$ cat config.mk
export PLATFORM = asap7
export DESIGN_NAME = wb_stage
export DESIGN_NICKNAME = d
export VERILOG_FILES = /design/src/rtl/dawn_pkg.sv /design/src/rtl/wb_stat_enc.sv /design/src/rtl/wb_stage.sv
export SDC_FILE = /design/constraint.sdc
export NUM_CORES = 1
export LEC_CHECK = 0
export ABC_AREA = 0
export BUFFER_PORTS_ARGS = -buffer_cell BUFx2_ASAP7_75t_R
export CELL_PAD_IN_SITES_DETAIL_PLACEMENT = 1
export CELL_PAD_IN_SITES_GLOBAL_PLACEMENT = 1
export CORE_MARGIN = 0.5
export CORE_UTILIZATION = 39
export CORNER = BC
export DETAILED_ROUTE_END_ITERATION = 12
export PLACE_DENSITY = 0.83
export SYNTH_ARGS = -nofsm -noshare
export SYNTH_HDL_FRONTEND = slang
export SYNTH_SLANG_ARGS = --single-unit
export TNS_END_PERCENT = 50
$ cat constraint.sdc
# times in ps, capacitances in fF
create_clock -name clk_i -period 140 [get_ports clk_i]
set_input_delay 28 -clock clk_i [delete_from_list [all_inputs] [get_ports clk_i]]
set_output_delay 28 -clock clk_i [all_outputs]
set_load 2 [all_outputs]
$ cat src/rtl/dawn_pkg.sv
// Shared Y86-64 core definitions: status encoding and the "no register" code.
package dawn_pkg;

    typedef enum logic [1:0] {
        AOK = 2'd0,
        HLT = 2'd1,
        ADR = 2'd2,
        INS = 2'd3
    } stat_t;

    localparam int unsigned RADDR_W_DFLT = 4;
    localparam logic [RADDR_W_DFLT-1:0] REG_NONE = {RADDR_W_DFLT{1'b1}};

endpackage

$ cat src/rtl/wb_stat_enc.sv
// Priority encoder: instruction error/halt flags of the M slot to a stat_t.
module wb_stat_enc
    import dawn_pkg::*;
(
    input  logic  valid_i,
    input  logic  hlt_i,
    input  logic  instr_valid_i,
    input  logic  imem_error_i,
    input  logic  dmem_error_i,
    output stat_t stat_o
);

    always_comb begin
        stat_o = AOK;
        if (!valid_i) begin
            stat_o = AOK;
        end else if (imem_error_i) begin
            stat_o = ADR;
        end else if (!instr_valid_i) begin
            stat_o = INS;
        end else if (hlt_i) begin
            stat_o = HLT;
        end else if (dmem_error_i) begin
            stat_o = ADR;
        end
    end

endmodule

$ cat src/rtl/wb_stage.sv
// Y86-64 writeback stage: W pipeline register, register-file write ports, sticky status.
// Optional retire counter enabled by defining WB_RETIRE_CNT_EN.
module wb_stage
    import dawn_pkg::stat_t, dawn_pkg::AOK;
#(
    parameter int unsigned        DATA_W   = 64,
    parameter int unsigned        RADDR_W  = 4,
    parameter logic [RADDR_W-1:0] REG_NONE = {RADDR_W{1'b1}}
`ifdef WB_RETIRE_CNT_EN
    ,parameter int unsigned       CNT_W    = 32
`endif
) (
    input  logic               clk_i,
    input  logic               rst_n_i,
    input  logic               m_valid_i,
    input  logic [DATA_W-1:0]  m_valE_i,
    input  logic [DATA_W-1:0]  m_valM_i,
    input  logic [RADDR_W-1:0] m_dstE_i,
    input  logic [RADDR_W-1:0] m_dstM_i,
    input  logic               m_hlt_i,
    input  logic               m_instr_valid_i,
    input  logic               m_imem_error_i,
    input  logic               m_dmem_error_i,
    input  logic               w_stall_i,
    input  logic               w_bubble_i,
    output logic               rf_weE_o,
    output logic [RADDR_W-1:0] rf_dstE_o,
    output logic [DATA_W-1:0]  rf_valE_o,
    output logic               rf_weM_o,
    output logic [RADDR_W-1:0] rf_dstM_o,
    output logic [DATA_W-1:0]  rf_valM_o,
    output logic [1:0]         w_stat_o,
    output logic [1:0]         cpu_stat_o,
    output logic               halted_o
`ifdef WB_RETIRE_CNT_EN
    ,output logic [CNT_W-1:0]  retire_cnt_o
`endif
);

    typedef enum logic [0:0] {StRun, StStop} state_t;

    stat_t m_stat;

    logic               w_valid_q, w_valid_d;
    logic [DATA_W-1:0]  w_val_e_q, w_val_e_d;
    logic [DATA_W-1:0]  w_val_m_q, w_val_m_d;
    logic [RADDR_W-1:0] w_dst_e_q, w_dst_e_d;
    logic [RADDR_W-1:0] w_dst_m_q, w_dst_m_d;
    stat_t              w_stat_q, w_stat_d;
    state_t             state_q, state_d;
    stat_t              cpu_stat_q, cpu_stat_d;
    logic               w_ok;

    wb_stat_enc u_stat_enc (
        .valid_i       (m_valid_i),
        .hlt_i         (m_hlt_i),
        .instr_valid_i (m_instr_valid_i),
        .imem_error_i  (m_imem_error_i),
        .dmem_error_i  (m_dmem_error_i),
        .stat_o        (m_stat)
    );

    always_comb begin
        w_valid_d = w_valid_q;
        w_val_e_d = w_val_e_q;
        w_val_m_d = w_val_m_q;
        w_dst_e_d = w_dst_e_q;
        w_dst_m_d = w_dst_m_q;
        w_stat_d  = w_stat_q;
        if (w_stall_i) begin
            // hold
        end else if (w_bubble_i || !m_valid_i) begin
            w_valid_d = 1'b0;
            w_val_e_d = '0;
            w_val_m_d = '0;
            w_dst_e_d = REG_NONE;
            w_dst_m_d = REG_NONE;
            w_stat_d  = AOK;
        end else begin
            w_valid_d = 1'b1;
            w_val_e_d = m_valE_i;
            w_val_m_d = m_valM_i;
            w_dst_e_d = m_dstE_i;
            w_dst_m_d = m_dstM_i;
            w_stat_d  = m_stat;
        end
    end

    // Reset clears W to zero (invalid) so every rf_* output reads 0 during reset.
    always_ff @(posedge clk_i or negedge rst_n_i) begin
        if (!rst_n_i) begin
            w_valid_q  <= 1'b0;
            w_val_e_q  <= '0;
            w_val_m_q  <= '0;
            w_dst_e_q  <= '0;
            w_dst_m_q  <= '0;
            w_stat_q   <= AOK;
            state_q    <= StRun;
            cpu_stat_q <= AOK;
        end else begin
            w_valid_q  <= w_valid_d;
            w_val_e_q  <= w_val_e_d;
            w_val_m_q  <= w_val_m_d;
            w_dst_e_q  <= w_dst_e_d;
            w_dst_m_q  <= w_dst_m_d;
            w_stat_q   <= w_stat_d;
            state_q    <= state_d;
            cpu_stat_q <= cpu_stat_d;
        end
    end

    always_comb begin
        state_d    = state_q;
        cpu_stat_d = cpu_stat_q;
        unique case (state_q)
            StRun: begin
                if (w_valid_q && (w_stat_q != AOK) && !w_stall_i) begin
                    state_d    = StStop;
                    cpu_stat_d = w_stat_q;
                end
            end
            StStop: begin
                state_d = StStop;
            end
            default: state_d = StRun;
        endcase
    end

    assign halted_o   = (state_q == StStop);
    assign w_ok       = w_valid_q && (w_stat_q == AOK) && !halted_o;
    assign rf_weE_o   = w_ok && (w_dst_e_q != REG_NONE);
    assign rf_weM_o   = w_ok && (w_dst_m_q != REG_NONE);
    assign rf_dstE_o  = w_dst_e_q;
    assign rf_valE_o  = w_val_e_q;
    assign rf_dstM_o  = w_dst_m_q;
    assign rf_valM_o  = w_val_m_q;
    assign w_stat_o   = w_stat_q;
    assign cpu_stat_o = cpu_stat_q;

`ifdef WB_RETIRE_CNT_EN
    logic [CNT_W-1:0] retire_cnt_q;

    always_ff @(posedge clk_i or negedge rst_n_i) begin
        if (!rst_n_i) begin
            retire_cnt_q <= '0;
        end else if (w_ok && !w_stall_i) begin
            retire_cnt_q <= retire_cnt_q + CNT_W'(1);
        end
    end

    assign retire_cnt_o = retire_cnt_q;
`endif

endmodule

==> results.tsv, run 1 <==
metric	value	unit
max_stage_delay	50	ps
grt-ovfl-total	0	
yosys-top-cells-area	DFFASRHQNx1 (62%), AO22x2 (17%), INVx1 (7.7%)	
switchingPower	1.20	mW
rsz0062_at_grt	true	
crit_required	112	ps
violations	negative setup slack	
critPathKind	register to output port	
power_density	23600	nW/µm²
root_buffer	BUFx4	
sw_frac_of_total	32.8	%
core-area	221	µm²
layout_common_cells	BUFx2 (527), BUFx3 (203), INVx1 (143), DFFASRHQNx1 (142), TIEHIx1 (142)	
clock_sinks	142	
status	finished with violations	
first_pass_iters	5	
syn2layout_area_growth	79.3	%
setup_viol	145	
cap_violations	0	
seqPwrFrac	32.0	%
postRouteAntennaNets	0	
synth-adder-area-share	0	%
ys_warn_count	1	
cts_tree	built	
fin_skew	2.32	ps
synth_cells	480	
finalCritPeriodShare	146	%
cts_buffers	17	
fin_nets	1501	
path_cells	OR4x1, AND5x1, BUFx3	
yosys.area.top_type_share	62.2	%
start_util	39.2	%
setup_ws	-64.7	ps
die_h	15.9	µm
avgSynthCellArea	0.180	µm²
slew_headroom	80.6	%
fmax	4880	MHz
synth_top_area_cell	DFFASRHQNx1	
htreeDepth	4	
cp_num_buf_inv	1	
critPathTopFamily	flip-flops	
dieArea	252	µm²
p_clk_share	40.8	%
grt_pass1_vias	8118	
cp.arrival	177	ps
grt_pass1_wl	4.45	mm
slowest_stage	DFFASRHQNx1	
crit_path_start_kind	register	
hold_path_class	input pin to register	
critPathCaptureType	output port	
fp-row-count	55	
wl_per_cell	2.71	µm
fin_setup_tns	-2883	ps
synth_comb_area_leader	compound AO/OA/AOI/OAI gates	
routed_wirelength	4.01	mm
layout.cells.most_common	BUFx2	
synthSimpleGateAreaFrac	1.16	%
drive_gt1_share	65.2	%
portBuffers	287	
p_int	2.45	mW
vias	9621	
gp_congestion	0.575	
num_io_pins	288	
ys_types	20	
grt_max_degree	33	
diodes	0	
combPwrFrac	27.2	%
synth_xor_area_share	0	%
p_total	3.65	mW
cts.clk_slew.worst_paths	13	ps
crit_fanout	2	
via_per_inst	6.51	
final-hold-violation-count	0	
synth-compound-area-share	23.6	%
min_period	205	ps
cts_buffer_depth	2	
hpwl	1.62	mm
synth-seq-area-share	62.2	%
p_leak	79.7	nW
fp.dieW	15.9	µm
netlist_area	86.5	µm²
peakVddDrop	12.6	mV
drc_errors	0	
clock_latency	61	ps
drt_iter0_drc	162	
worst-slew-pin-transition	62.0	ps
grtUsageTotal	14.6	%
slew_violations	0	
ys_seq_elements	142	
==> synthesized netlist by cell type <==
master and instances:
OAI21x1 1, AO22x2 101, AOI21x1 1, BUFx2 17
AND3x1 1, AO22x1 29, AND3x4 1, AND5x1 2
INVx2 1, AOI22x1 8, NAND2x1 1, AO211x2 1
NOR2x1 1, OR4x1 3, BUFx12f 11, INVx1 153
DFFASRHQNx1 142, BUFx6f 2, TIEHIx1 1, AO21x1 3
==> metal layers <==
layer | vias up | wire [µm] | track usage, %
M6 | 0 | 0 | 0
M1 | 3173 | - | -
M4 | 211 | 504 | 5.82
M5 | 2 | 185 | 3.93
M3 | 997 | 2160 | 31.7
M7 | - | 0 | 0
M2 | 5238 | 1160 | 29.7
==> stage by stage <==
| step | utilization, % | setup slack [ps] | instances | hold slack (ps) | area [µm²] |
|---|---|---|---|---|---|
| after global routing | 70.3 | -66.8 | 1479 | -0.970 | 155 |
| after global placement | 52.6 | -0.409 | 1020 | 35.6 | 116 |
| after detailed placement | 52.6 | -1.19 | 1020 | 36.1 | 116 |
| after CTS | 63.9 | -62.2 | 1291 | -24.0 | 141 |
| final | 70.3 | -64.7 | 1479 | 2.30 | 155 |
| after floorplan | - | 18.8 | 621 | 11.1 | 92.6 |
==> power groups by stage <==
stage / registers [mW] / clock network [mW] / logic [mW]
after floorplan: 1.18 / 0 / 0.324
after global placement: 1.18 / 0 / 0.585
after detailed placement: 1.18 / 0 / 0.590
after global routing: 1.17 / 1.53 / 1.02
final: 1.17 / 1.49 / 0.995
after CTS: 1.16 / 1.46 / 0.793
==> cells by family after synthesis <==
| kind of cell | Yosys count |
|---|---|
| AO/OA/AOI/OAI | 144 |
| buffers and inverters | 184 |
| flip-flops | 142 |
| other | 1 |
| AND/OR/NAND/NOR | 9 |
==> final timing paths <==
path | start | end | slack, ps | depth (start not counted)
worst min-delay path | m_valE_i[21] | rf_valE_o[21] | 2 | 4
worst min register to register | rf_valM_o[33] | rf_valM_o[33] | 50 | 2
worst max register to register | w_stat_o[0] | cpu_stat_o[0] | -9 | 6
worst max-delay path | rf_dstE_o[1] | rf_weE_o | -65 | 3
max in group asynchronous | rst_n_i | rf_valE_o[30] | 98 | 4
min in group asynchronous | rst_n_i | rf_valE_o[55] | 7 | 4
==> worst reg2reg max path: cells and delay by family, from the launching register on <==
kind / cells / stage delay (ps)
buffers and inverters: 4 / 52
flip-flops: 1 / 47
AND/OR/NAND/NOR: 1 / 23
AO/OA/AOI/OAI: 1 / 15
==> repair_timing <==
item / 4_1_cts / 5_1_grt
setup buffers: 25 / 27
gates resized for setup: 156 / 4
pin swaps: 2 / 1
setup endpoints to repair: 143 / 143
endpoints found under the hold margin: 159 / 69
gates cloned: 0 / 0
hold buffers: 216 / 166
==> sequential cells by signal, indices dropped and copies added, names as in the netlist <==
| signal | cells |
|---|---|
| rf_valE_o | 64 |
| rf_valM_o | 64 |
| rf_dstM_o | 4 |
| halted_o | 1 |
| w_stat_o | 2 |
| w_valid_q | 1 |
| cpu_stat_o | 2 |
| rf_dstE_o | 4 |
==> cell type report <==
cell class	count	area, µm²
clock inverter	12	1.05
clock buffer	20	3.75
timing repair buffer	746	58.7
inverter	154	6.93
sequential	142	53.8
multi-input combinational	153	21.4
tap	110	3.21
tie	142	6.21
fill	1822	65.5
(Power assumes the default switching activity.)
==> run 2, diff against run 1 <==
CTS_BUF_LIST = BUFx4_ASAP7_75t_R BUFx8_ASAP7_75t_R BUFx16f_ASAP7_75t_R   (was default)
==> run 2 against run 1 <==
The flow now stops in global routing. Synthesized cell count is the same. Area after synthesis is the same.
==> results.tsv, run 2 <==
metric	value	unit	change
start_util	39.2	%	unchanged
htreeDepth	4		unchanged
error_line	[ERROR DPL-0033] detailed placement checks failed during check placement.		
status	aborted with a tool error		was finished with violations
cts_buffers	17		unchanged
die_h	15.9	µm	unchanged
netlist_area	86.5	µm²	unchanged
ys_seq_elements	142		unchanged
ys_warn_count	1		unchanged
gp_congestion	0.575		unchanged
synthTopCellsByCount	INVx1 (153), DFFASRHQNx1 (142), AO22x2 (101)		unchanged
clock_sinks	142		unchanged
synth-seq-area-share	62.2	%	unchanged
synth_top_area_cell	DFFASRHQNx1		unchanged
hpwl	1.62	mm	unchanged
root_buffer	BUFx4		unchanged
synthArstFlopShare	100	%	unchanged
num_io_pins	288		unchanged
grt_max_degree	33		
grt-worst-endpoint	rf_weM_o		
fp-row-count	55		unchanged
lastStage	global routing		
synth_cells	480		unchanged
portBuffers	287		unchanged
yosys.area.top_type_share	62.2	%	unchanged
ys_types	20		unchanged
endpoint_type	top-level output		
avgSynthCellArea	0.180	µm²	unchanged
ys.flop_type	DFFASRHQNx1		unchanged
fp.dieW	15.9	µm	unchanged
yosysMostFrequentCell	INVx1		unchanged
yosys-top-cells-area	DFFASRHQNx1 (62%), AO22x2 (17%), INVx1 (7.7%)		unchanged
cts_buffer_depth	2		unchanged
==> run 2: cell counts after synthesis <==
No cell type changed its count.
==> run 2: cells by family after synthesis <==
| group | count (synthesis) | synth area share (%) |
|---|---|---|
| buffers and inverters | 184 | 12.9 |
| DFF | 142 | 62.2 |
| other | 1 | 0.0506 |
| and+or+nand+nor | 9 | 1.16 |
| AOI/OAI and AO/OA | 144 | 23.6 |
==> run 2: what timing repair did <==
action                     in CTS
hold endpoints to repair      283
resized for setup             156
setup endpoints to repair     143
pin swaps                       2
gates cloned                    0
hold buffers                  217
setup buffers                  33
==> run 2: metrics by stage <==
step / cells / cell area, µm² / hold WS, ps / TNS, ps / setup slack [ps]
2_1_floorplan: 621 / 92.6 / 11.1 / 0 / 18.8
3_3_place_gp: 1020 / 116 / 35.6 / -0.814 / -0.409
3_5_place_dp: 1020 / 116 / 36.1 / -2.00 / -1.19
4_1_cts: 1300 / 143 / -39.5 / -4743 / -75.2
==> run 3, diff against run 2 <==
CELL_PAD_IN_SITES_DETAIL_PLACEMENT = default   (was 1)
CELL_PAD_IN_SITES_GLOBAL_PLACEMENT = default   (was 1)
CORE_UTILIZATION = 40   (was 39)
CTS_BUF_LIST = default   (was BUFx4_ASAP7_75t_R BUFx8_ASAP7_75t_R BUFx16f_ASAP7_75t_R)
PLACE_DENSITY = default   (was 0.83)
PLACE_DENSITY_LB_ADDON = 0.15   (was default)
==> run 3 against run 2 <==
The flow now finishes, with violations (negative setup slack).
==> results.tsv, run 3 (synthesis gave the netlist of run 1 again) <==
metric	value	unit	change
status	finished with violations		was aborted with a tool error
violations	negative setup slack		
critPathCaptureType	output port		
grt-ovfl-total	0		
drt_iter0_drc	143		
slew_violations	0		
gp_congestion	0.564		was 0.575
diodes	0		
cp_num_buf_inv	1		
min_period	195	ps	
root_buffer	BUFx4		unchanged
first_pass_iters	3		
combPwrFrac	26.7	%	
num_io_pins	288		unchanged
hold_path_depth	4		
grt_max_degree	37		
slowest_stage	DFFASRHQNx1		
critPathTopFamily	simple AND/OR/NAND/NOR gates		
cp.arrival	167	ps	
fin_skew	3.57	ps	
peakVddDrop	10.7	mV	
rsz0062_at_grt	true		
fin_area	155	µm²	
clock_latency	61	ps	
grt_use_m4	4.54	%	
hold_ws	2.16	ps	
final-hold-violation-count	0		
postRouteAntennaNets	0		
core-area	213	µm²	
path_cells	OR4x1, AND5x1, BUFx3		
finalCritPeriodShare	139	%	
cts_buffer_depth	2		unchanged
slew_headroom	83.0	%	
seqPwrFrac	32.9	%	
worst-slew-pin-transition	54.4	ps	
p_leak	79.5	nW	
cap_violations	0		
drive_gt1_share	65.4	%	
setup_viol	143		
grt_pass1_wl	3.45	mm	
crit_cells	3		
crit_path_start_kind	register		
fmax	5140	MHz	
power_density	22700	nW/µm²	
p_int	2.44	mW	
max_stage_delay	43	ps	
grt-busiest-layer	M2		
layout.cells.most_common	BUFx2		
layout_common_cells	BUFx2 (533), BUFx3 (212), INVx1 (143), DFFASRHQNx1 (142), TIEHIx1 (142)		
wl_per_cell	1.70	µm	
hold_path.startpoint	m_valM_i[37]		
routed_wirelength	2.52	mm	
fin_setup_tns	-2278	ps	
crit_fanout	2		
crit_required	112	ps	
htreeDepth	4		unchanged
hpwl	1.46	mm	was 1.62 mm
cts.clk_slew.worst_paths	12	ps	
dieArea	247	µm²	
via_per_inst	5.75		
fp-row-count	54		was 55
postPlaceCellArea	116	µm²	about the same
hold_path_class	input pin to register		
p_clk_share	40.5	%	
vias	8544		
switchingPower	1.09	mW	
r2r-start	halted_o		
clock_sinks	142		unchanged
cts_buffers	17		unchanged
critPathKind	register to output port		
grt_use_m3	21.0	%	
fin_nets	1510		
sw_frac_of_total	30.8	%	
drc_errors	0		
syn2layout_area_growth	79.7	%	
cts_tree	built		
setup_ws	-54.5	ps	
grtUsagem2	25.3	%	
startpoint	rf_dstM_o[3]		
die_h	15.7	µm	was 15.9 µm
fill_cells	967		
fp.dieW	15.7	µm	was 15.9 µm
grtUsageTotal	11.0	%	
start_util	40.5	%	was 39.2%
worstRegToRegCells	5		
grt_pass1_vias	7273		
portBuffers	287		unchanged
## run 3: power groups by stage
stage	logic, mW	clock network [mW]	registers (mW)
after floorplan	0.324	0	1.18
after global placement	0.583	0	1.18
after detailed placement	0.584	0	1.18
after CTS	0.797	1.44	1.16
after global routing	0.978	1.49	1.16
final	0.940	1.43	1.16
## run 3: per-stage QoR
step	instances	power, mW	utilization, %	setup WS [ps]
final	1485	3.53	72.8	-54.5
after global routing	1485	3.63	72.8	-60.8
after CTS	1296	3.39	66.2	-55.8
after detailed placement	1019	1.76	54.3	-0.487
after global placement	1019	1.76	54.3	0.878
after floorplan	621	1.50	-	18.8
## run 3: cell type report
type	count	area, µm²	area share (%)
clock buffers	20	3.69	2.37
inverters	154	6.90	4.44
tie cells	142	6.21	4.00
well taps	108	3.15	2.03
flip-flops and latches	142	53.8	34.6
clock inverters	11	1.21	0.779
repair buffers	755	59.0	38.0
multi-input cells	153	21.4	13.8
## run 3: timing repair
action	4_1_cts	5_1_grt
resized for setup	153	2
setup buffers	28	21
hold buffers	218	170
endpoints found under the hold margin	159	66
pin swaps	2	0
setup endpoints to repair	143	143
## run 3: final timing paths
kind                                  to  slack [ps]
setup / recovery                rf_weM_o         -55
hold / removal             rf_valM_o[37]           2
setup reg to reg           cpu_stat_o[0]           1
hold reg to reg            cpu_stat_o[1]          48
max in group asynchronous  rf_valM_o[60]         103
min in group asynchronous  rf_valM_o[20]           9
## run 3: worst min-delay path: cells and delay by family
family          cells  cell delay, ps
buf+inv             3              34
compound gates      1              13
## run 3: layer usage
metal / routed length [µm] / share of wire (%)
M3: 1250 / 50
M6: 0 / 0
M7: 0 / 0
M2: 813 / 32
M5: 107 / 4.2
M4: 344 / 14
